===== src/rtl/hwpe_job_ctrl_slave.sv =====
`default_nettype none
// ============================================================================
//  Module      : hwpe_job_ctrl_slave
//  Description : TCDM-style peripheral responder for the HWPE control path.
//                Two double-buffered job contexts (acquire / program / trigger),
//                in-order dispatch to the engine, and per-core completion events.
//  Revision    : 1.0 - initial release
// ============================================================================
module hwpe_job_ctrl_slave #(
    parameter int NrCores     = 8,
    parameter int NumJobRegs  = 8,
    parameter int CoreIdWidth = 3
) (
    input  logic                         clk_i,
    input  logic                         rst_ni,
    input  logic                         q_valid_i,
    output logic                         q_ready_o,
    input  logic [31:0]                  q_addr_i,
    input  logic                         q_write_i,
    input  logic [31:0]                  q_data_i,
    input  logic [3:0]                   q_strb_i,
    input  logic [CoreIdWidth-1:0]       q_user_i,
    output logic                         p_valid_o,
    output logic [31:0]                  p_data_o,
    output logic                         job_start_o,
    output logic [32*NumJobRegs-1:0]     job_regs_o,
    input  logic                         job_busy_i,
    input  logic                         job_done_i,
    output logic [NrCores-1:0]           evt_o
);

    localparam int         RegIdxW  = (NumJobRegs > 1) ? $clog2(NumJobRegs) : 1;
    localparam logic [4:0] NUM_REGS = 5'(NumJobRegs);

    // Word offsets (byte address bits [7:2]) of the control registers
    localparam logic [5:0] W_TRIGGER  = 6'h00;
    localparam logic [5:0] W_ACQUIRE  = 6'h01;
    localparam logic [5:0] W_FINISHED = 6'h02;
    localparam logic [5:0] W_STATUS   = 6'h03;
    localparam logic [5:0] W_RUNNING  = 6'h04;
    localparam logic [5:0] W_CLEAR    = 6'h05;

    typedef enum logic [1:0] {
        SLOT_FREE   = 2'd0,
        SLOT_ACQ    = 2'd1,
        SLOT_QUEUED = 2'd2,
        SLOT_RUN    = 2'd3
    } slot_e;

    typedef logic [NumJobRegs-1:0][31:0] ctx_t;

    // Per-slot context
    slot_e                  st_q    [2];
    slot_e                  st_d    [2];
    logic [CoreIdWidth-1:0] owner_q [2];
    logic [CoreIdWidth-1:0] owner_d [2];
    logic [7:0]             jid_q   [2];
    logic [7:0]             jid_d   [2];
    ctx_t                   regs_q  [2];
    ctx_t                   regs_d  [2];

    // Global state; older_q names the earlier-triggered slot when both are queued
    logic               older_q,  older_d;
    logic [7:0]         jcnt_q,   jcnt_d;
    logic [31:0]        fin_q,    fin_d;
    ctx_t               jregs_q,  jregs_d;
    logic               start_q,  start_d;
    logic               pvalid_q, pvalid_d;
    logic [31:0]        pdata_q,  pdata_d;
    logic [NrCores-1:0] evt_q,    evt_d;
    logic               clr_q,    clr_d;

    // Request decode
    logic               w_req;
    logic [5:0]         w_word;
    logic               w_in_win;
    logic [RegIdxW-1:0] w_ridx;
    logic               w_unused_addr;

    assign w_req         = q_valid_i & q_ready_o;
    assign w_word        = q_addr_i[7:2];
    assign w_in_win      = (w_word[5:4] == 2'b01) && ({1'b0, w_word[3:0]} < NUM_REGS);
    assign w_ridx        = w_word[RegIdxW-1:0];
    assign w_unused_addr = ^{q_addr_i[31:8], q_addr_i[1:0]};

    // Per-slot status flags
    logic [1:0] w_own;
    logic [1:0] w_free;
    logic [1:0] w_run;
    logic [1:0] w_queued;

    for (genvar s = 0; s < 2; s++) begin : g_slot
        assign w_own[s]    = (st_q[s] == SLOT_ACQ) && (owner_q[s] == q_user_i);
        assign w_free[s]   = (st_q[s] == SLOT_FREE);
        assign w_run[s]    = (st_q[s] == SLOT_RUN);
        assign w_queued[s] = (st_q[s] == SLOT_QUEUED);
    end

    // Lowest-index selection; at most one slot can ever be running
    logic       w_own_idx;
    logic       w_free_idx;
    logic       w_run_idx;
    logic [1:0] w_nq;

    assign w_own_idx  = ~w_own[0];
    assign w_free_idx = ~w_free[0];
    assign w_run_idx  = w_run[1];
    assign w_nq       = {1'b0, w_queued[0]} + {1'b0, w_queued[1]};

    // Read data mux, evaluated on the pre-update state
    logic [31:0] w_rdata;

    always_comb begin
        w_rdata = '0;
        case (w_word)
            W_ACQUIRE:  w_rdata = (|w_free) ? {24'd0, jcnt_q} : 32'hFFFF_FFFF;
            W_FINISHED: w_rdata = fin_q;
            W_STATUS:   w_rdata = {29'd0, w_nq, job_busy_i | (|w_run)};
            W_RUNNING:  w_rdata = (|w_run) ? {24'd0, jid_q[w_run_idx]} : 32'hFFFF_FFFF;
            default: begin
                if (w_in_win && (|w_own)) begin
                    w_rdata = regs_q[w_own_idx][w_ridx];
                end
            end
        endcase
    end

    // Next-state: request side effects, completion, dispatch, then soft clear on top
    logic w_q0;
    logic w_q1;
    logic w_any_run;
    logic w_pick;

    always_comb begin
        for (int s = 0; s < 2; s++) begin
            st_d[s]    = st_q[s];
            owner_d[s] = owner_q[s];
            jid_d[s]   = jid_q[s];
            regs_d[s]  = regs_q[s];
        end
        older_d   = older_q;
        jcnt_d    = jcnt_q;
        fin_d     = fin_q;
        jregs_d   = jregs_q;
        start_d   = 1'b0;
        pvalid_d  = w_req;
        pdata_d   = '0;
        evt_d     = '0;
        clr_d     = 1'b0;
        w_q0      = 1'b0;
        w_q1      = 1'b0;
        w_any_run = 1'b0;
        w_pick    = 1'b0;

        if (w_req && !q_write_i) begin
            pdata_d = w_rdata;
        end

        if (w_req) begin
            if (!q_write_i && (w_word == W_ACQUIRE) && (|w_free)) begin
                st_d[w_free_idx]    = SLOT_ACQ;
                owner_d[w_free_idx] = q_user_i;
                jid_d[w_free_idx]   = jcnt_q;
                jcnt_d              = jcnt_q + 8'd1;
            end
            if (q_write_i && (w_word == W_TRIGGER) && (|w_own)) begin
                st_d[w_own_idx] = SLOT_QUEUED;
                if (st_q[~w_own_idx] == SLOT_QUEUED) begin
                    older_d = ~w_own_idx;
                end
            end
            if (q_write_i && w_in_win && (|w_own)) begin
                for (int b = 0; b < 4; b++) begin
                    if (q_strb_i[b]) begin
                        regs_d[w_own_idx][w_ridx][8*b +: 8] = q_data_i[8*b +: 8];
                    end
                end
            end
        end

        if (job_done_i && (|w_run)) begin
            st_d[w_run_idx] = SLOT_FREE;
            if (fin_q != 32'hFFFF_FFFF) begin
                fin_d = fin_q + 32'd1;
            end
            evt_d = NrCores'(1) << owner_q[w_run_idx];
        end

        // Dispatch looks at the post-done state so a freed engine restarts at once
        w_q0      = (st_d[0] == SLOT_QUEUED);
        w_q1      = (st_d[1] == SLOT_QUEUED);
        w_any_run = (st_d[0] == SLOT_RUN) || (st_d[1] == SLOT_RUN);
        w_pick    = (w_q0 && w_q1) ? older_d : ~w_q0;
        if (!w_any_run && !job_busy_i && (w_q0 || w_q1)) begin
            st_d[w_pick] = SLOT_RUN;
            jregs_d      = regs_q[w_pick];
            start_d      = 1'b1;
        end

        if (w_req && q_write_i && (w_word == W_CLEAR)) begin
            for (int s = 0; s < 2; s++) begin
                st_d[s]    = SLOT_FREE;
                owner_d[s] = '0;
                jid_d[s]   = '0;
                regs_d[s]  = '0;
            end
            older_d = 1'b0;
            jcnt_d  = '0;
            fin_d   = '0;
            jregs_d = '0;
            start_d = 1'b0;
            evt_d   = '0;
            clr_d   = 1'b1;
        end
    end

    // State registers
    always_ff @(posedge clk_i or negedge rst_ni) begin
        if (!rst_ni) begin
            for (int s = 0; s < 2; s++) begin
                st_q[s]    <= SLOT_FREE;
                owner_q[s] <= '0;
                jid_q[s]   <= '0;
                regs_q[s]  <= '0;
            end
            older_q  <= 1'b0;
            jcnt_q   <= '0;
            fin_q    <= '0;
            jregs_q  <= '0;
            start_q  <= 1'b0;
            pvalid_q <= 1'b0;
            pdata_q  <= '0;
            evt_q    <= '0;
            clr_q    <= 1'b0;
        end else begin
            for (int s = 0; s < 2; s++) begin
                st_q[s]    <= st_d[s];
                owner_q[s] <= owner_d[s];
                jid_q[s]   <= jid_d[s];
                regs_q[s]  <= regs_d[s];
            end
            older_q  <= older_d;
            jcnt_q   <= jcnt_d;
            fin_q    <= fin_d;
            jregs_q  <= jregs_d;
            start_q  <= start_d;
            pvalid_q <= pvalid_d;
            pdata_q  <= pdata_d;
            evt_q    <= evt_d;
            clr_q    <= clr_d;
        end
    end

    assign q_ready_o   = ~clr_q;
    assign p_valid_o   = pvalid_q;
    assign p_data_o    = pdata_q;
    assign job_start_o = start_q;
    assign job_regs_o  = jregs_q;
    assign evt_o       = evt_q;

endmodule
`default_nettype wire


===== config.mk =====
export PLATFORM = ihp-sg13g2
export DESIGN_NAME = hwpe_job_ctrl_slave
export DESIGN_NICKNAME = d
export VERILOG_FILES = /design/src/rtl/hwpe_job_ctrl_slave.sv
export SDC_FILE = /design/constraint.sdc
export NUM_CORES = 2
export LEC_CHECK = 0
export BUFFER_PORTS_ARGS = -buffer_cell sg13g2_buf_2
export CORE_ASPECT_RATIO = 0.5
export CORE_MARGIN = 20
export CORE_UTILIZATION = 55
export CTS_BUF_LIST = sg13g2_buf_4 sg13g2_buf_8
export DETAILED_ROUTE_END_ITERATION = 12
export MAX_ROUTING_LAYER = Metal4
export PLACE_DENSITY_LB_ADDON = 0.12
export SLEW_MARGIN = 40
export SYNTH_ARGS = -nofsm -noshare
export SYNTH_HDL_FRONTEND = slang
export SYNTH_SLANG_ARGS = --single-unit

===== constraint.sdc =====
create_clock -name clk_i -period 2.2 [get_ports clk_i]
set_input_delay 0.11 -clock clk_i [delete_from_list [all_inputs] [get_ports clk_i]]
set_output_delay 0.11 -clock clk_i [all_outputs]
set_load 0.005 [all_outputs]

==> flow_metrics.env <==
export IMPL_finalHoldViolCount=0
export IMPL_finalPower_w=0.0349
export IMPL_final_nets=5670
export IMPL_use_metal2_pct=32.2
export IMPL_critPathRequiredTime_ns=2.49
export IMPL_critPathBufInv=3
export IMPL_yosys_area_top_type="dfrbpq_1"
export IMPL_crit_slowest_cell="and4_1"
export IMPL_wl_per_cell_um=43.5
export IMPL_rrSetupSlack_ns=0.16
export IMPL_place_inst=5425
export IMPL_cp_start_kind="flip-flop"
export IMPL_vias=40400
export IMPL_dpl_cell_area_um2=90100
export IMPL_layout_setup_ws_ns=0.164
export IMPL_core_area_um2=156000
export IMPL_max_stage_delay_ns=0.37
export IMPL_synthSimpleGateAreaFrac_pct=13.4
export IMPL_drive_gt1_share_pct=12.9
export IMPL_ys_top_cells_by_area="dfrbpq_1 49%, a221oi_1 8.8%, mux4_1 7.0%"
export IMPL_stdcell_area_um2=93800
export IMPL_clock_skew_ns=0.0216
export IMPL_row_count=73
export IMPL_cts_sinks=878
export IMPL_synthXorXnorAreaFrac_pct=0.215
export IMPL_crit_type="reg -> reg"
export IMPL_die_w_um=604
export IMPL_globalplace_congestion=0.738
export IMPL_synth_top_area_share_pct=49.1
export IMPL_max_vdd_ir_drop_mv=11.2
export IMPL_arrival_ns=2.32
export IMPL_ant_nets=0
export IMPL_critPathTopFamily="simple AND/OR/NAND/NOR gates"
export IMPL_yosysWarnings=1
export IMPL_netlist_area_um2=87600
export IMPL_syn_nets=4867
export IMPL_grt_pass1_vias=40600
export IMPL_drv_cap=0
export IMPL_root_buffer="buf_8"
export IMPL_clkTransAtPathRegs_ns=0.03
export IMPL_antenna_found_initial=1
export IMPL_routed_wl_um=244000
export IMPL_end_kind="flip-flop"
export IMPL_synth_ff_type="dfrbpq_1"
export IMPL_grt_pass1_wl_um=345000
export IMPL_start_util_pct=56.3
export IMPL_power_per_cell_area_nw_per_um2=372
export IMPL_syn_to_final_growth_pct=7.03
export IMPL_leakagePower_nw=4400
export IMPL_drt_iter0_drc=3233
export IMPL_outcome="finished, violations left"
export IMPL_relSlewSlack_pct=76.2
export IMPL_synthCells=4790
export IMPL_final_min_clock_period_ns=2.04
export IMPL_dr_pass1_iters=5
export IMPL_fin_cells=5597
export IMPL_grt_busiest_layer="Metal2"
export IMPL_cts_path_max_buffers=3
export IMPL_grtUsagemetal4_pct=0.362
export IMPL_nWellTaps=0
export IMPL_viasPerCell=7.21
export IMPL_violations="fanout limit"
export IMPL_final_setup_tns_ns=0
export IMPL_path_max_fanout=8
export IMPL_grtUsageTotal_pct=21.6
export IMPL_tightest_slew_ns=0.598
export IMPL_holdCritPathClass="in -> reg"
export IMPL_avgSynthCellArea_um2=18.3
export IMPL_max_freq_mhz=491
export IMPL_ys_ff_latch=878
export IMPL_ios=376
export IMPL_grt_overflow_total=0
export IMPL_h_tree_depth=4
export IMPL_drc=0
export IMPL_synth_cell_type_count=38
export IMPL_synth_compound_area_share_pct=15.1
export IMPL_cts_tree="built"
export IMPL_die_h_um=322
export IMPL_hpwl_um=197000
export IMPL_ctsResizeCount=0
export IMPL_period_share_pct=92.5
export IMPL_setup_violations=0
export IMPL_die_area_um2=195000
export IMPL_portBuffers=349
export IMPL_dp_slack_ns=0.192
export IMPL_cts_buffers=127
export IMPL_grt_max_degree=17
export IMPL_ys_seq_area_share_pct=49.1
export IMPL_clk_latency_ns=0.42
export IMPL_worstPathCellList="xnor2_1 > and4_1 > nand3_1 > buf_4 > buf_1 > nor3_2 > buf_2 > mux2_1"
export IMPL_metal3_usage_pct=30.1
export IMPL_synth_comb_area_leader="compound AO/OA/AOI/OAI gates"
export IMPL_rsz0062_at_grt="no"
export IMPL_drv_fanout=1
export IMPL_slew_violations=0
export IMPL_synth_mux_area_share_pct=9.47
-- synthesized netlist by cell type, drive strengths merged (4+ instances only) --
cell    instances
inv           508
xnor2          12
a21o           96
nand2         715
nor2          145
o21ai         383
a221oi        530
nor2b          10
a22oi           5
buf           636
and2          125
nand4          32
nor4           53
nand2b         76
a21oi          83
or2             7
mux4          160
or4             4
nor3           57
and3            5
dfrbpq        878
nand3         123
and4            6
or3            16
mux2          121
-- power by group --
group,switching [W],total (W),internal (W)
clock network,0.00415,0.00847,0.00431
registers,0.000798,0.0232,0.0224
logic,0.00177,0.00323,0.00147
-- layout by cell type (no fill, tap or decap), drive strengths merged, types with 12 or more instances in the layout --
master | synthesis | final
nand3 | 123 | 123
and2 | 125 | 125
a21o | 96 | 96
a221oi | 530 | 530
nand4 | 32 | 32
nand2b | 76 | 76
nand2 | 715 | 715
xnor2 | 12 | 12
inv | 508 | 510
mux4 | 160 | 160
buf | 636 | 1401
o21ai | 383 | 383
a21oi | 83 | 83
nor4 | 53 | 53
nor2 | 145 | 145
or3 | 16 | 16
dlygate4sd3 | 0 | 38
nor3 | 57 | 57
dfrbpq | 878 | 878
mux2 | 121 | 121
-- state kept, by name, summed over array words and instances (netlist names) --
register	count
p_valid_o	1
evt_o	8
owner_q	6
p_data_o	32
st_q	4
job_regs_o	256
regs_q	512
older_q	1
jcnt_q	8
job_start_o	1
fin_q	32
jid_q	16
clr_q	1
-- per-stage QoR --
step / utilization (%) / hold WS, ns
after floorplan: - / 0.207
after global routing: 60.2 / 0.0179
after global placement: 57.8 / 0.283
final: 60.2 / 0.0633
after CTS: 60.2 / 0.00269
after detailed placement: 57.9 / 0.288
-- worst register-to-register path: stages (launching register included) --
cell      delay, ns
dfrbpq_1       0.24
xnor2_1        0.13
and4_1         0.37
nand3_1        0.37
buf_4          0.21
buf_1          0.11
nor3_2         0.07
buf_2          0.20
mux2_1         0.20
-- per-layer routing --
metal	part of all wire, %	wire length [um]
Metal2	43	105000
Metal4	4.4	10600
Metal5	0	0
Metal3	52	128000
-- cells by family after synthesis --
logic type	Yosys count
AOI/OAI and AO/OA	1097
xor gates and xnor gates	13
buffers and inverters	1144
DFF	878
muxes	281
and+or+nand+nor	1377
-- repair_timing --
action                                  4_1_cts  5_1_grt
hold buffers                                 37        1
endpoints found under the setup margin        0        1
endpoints found under the hold margin       172        2
setup buffers                                 0        1
-- cell type report --
| cell class | instances | area [um2] |
|---|---|---|
| Fill cell | 7948 | 61900 |
| Sequential cell | 878 | 43000 |
| Multi-Input combinational cell | 2768 | 33400 |
| Timing Repair Buffer | 1310 | 11500 |
| Clock buffer | 129 | 3040 |
| Inverter | 508 | 2770 |
| Clock inverter | 2 | 10.9 |
| Antenna cell | 2 | 10.9 |
-- worst paths after layout --
check,cells after the start,endpoint,from
worst max-delay path,8,regs_q[218]$_DFFE_PN0P_,owner_q[0]$_DFFE_PN0P_
worst min-delay path,4,regs_q[135]$_DFFE_PN0P_,q_strb_i[0]
worst max register to register,8,regs_q[218]$_DFFE_PN0P_,owner_q[0]$_DFFE_PN0P_
worst min register to register,2,jid_q[0]$_DFFE_PN0P_,jid_q[0]$_DFFE_PN0P_
max in group asynchronous,5,regs_q[124]$_DFFE_PN0P_,rst_ni
min in group asynchronous,2,regs_q[10]$_DFFE_PN0P_,rst_ni
Note: power is estimated with default switching activity, not from simulation.
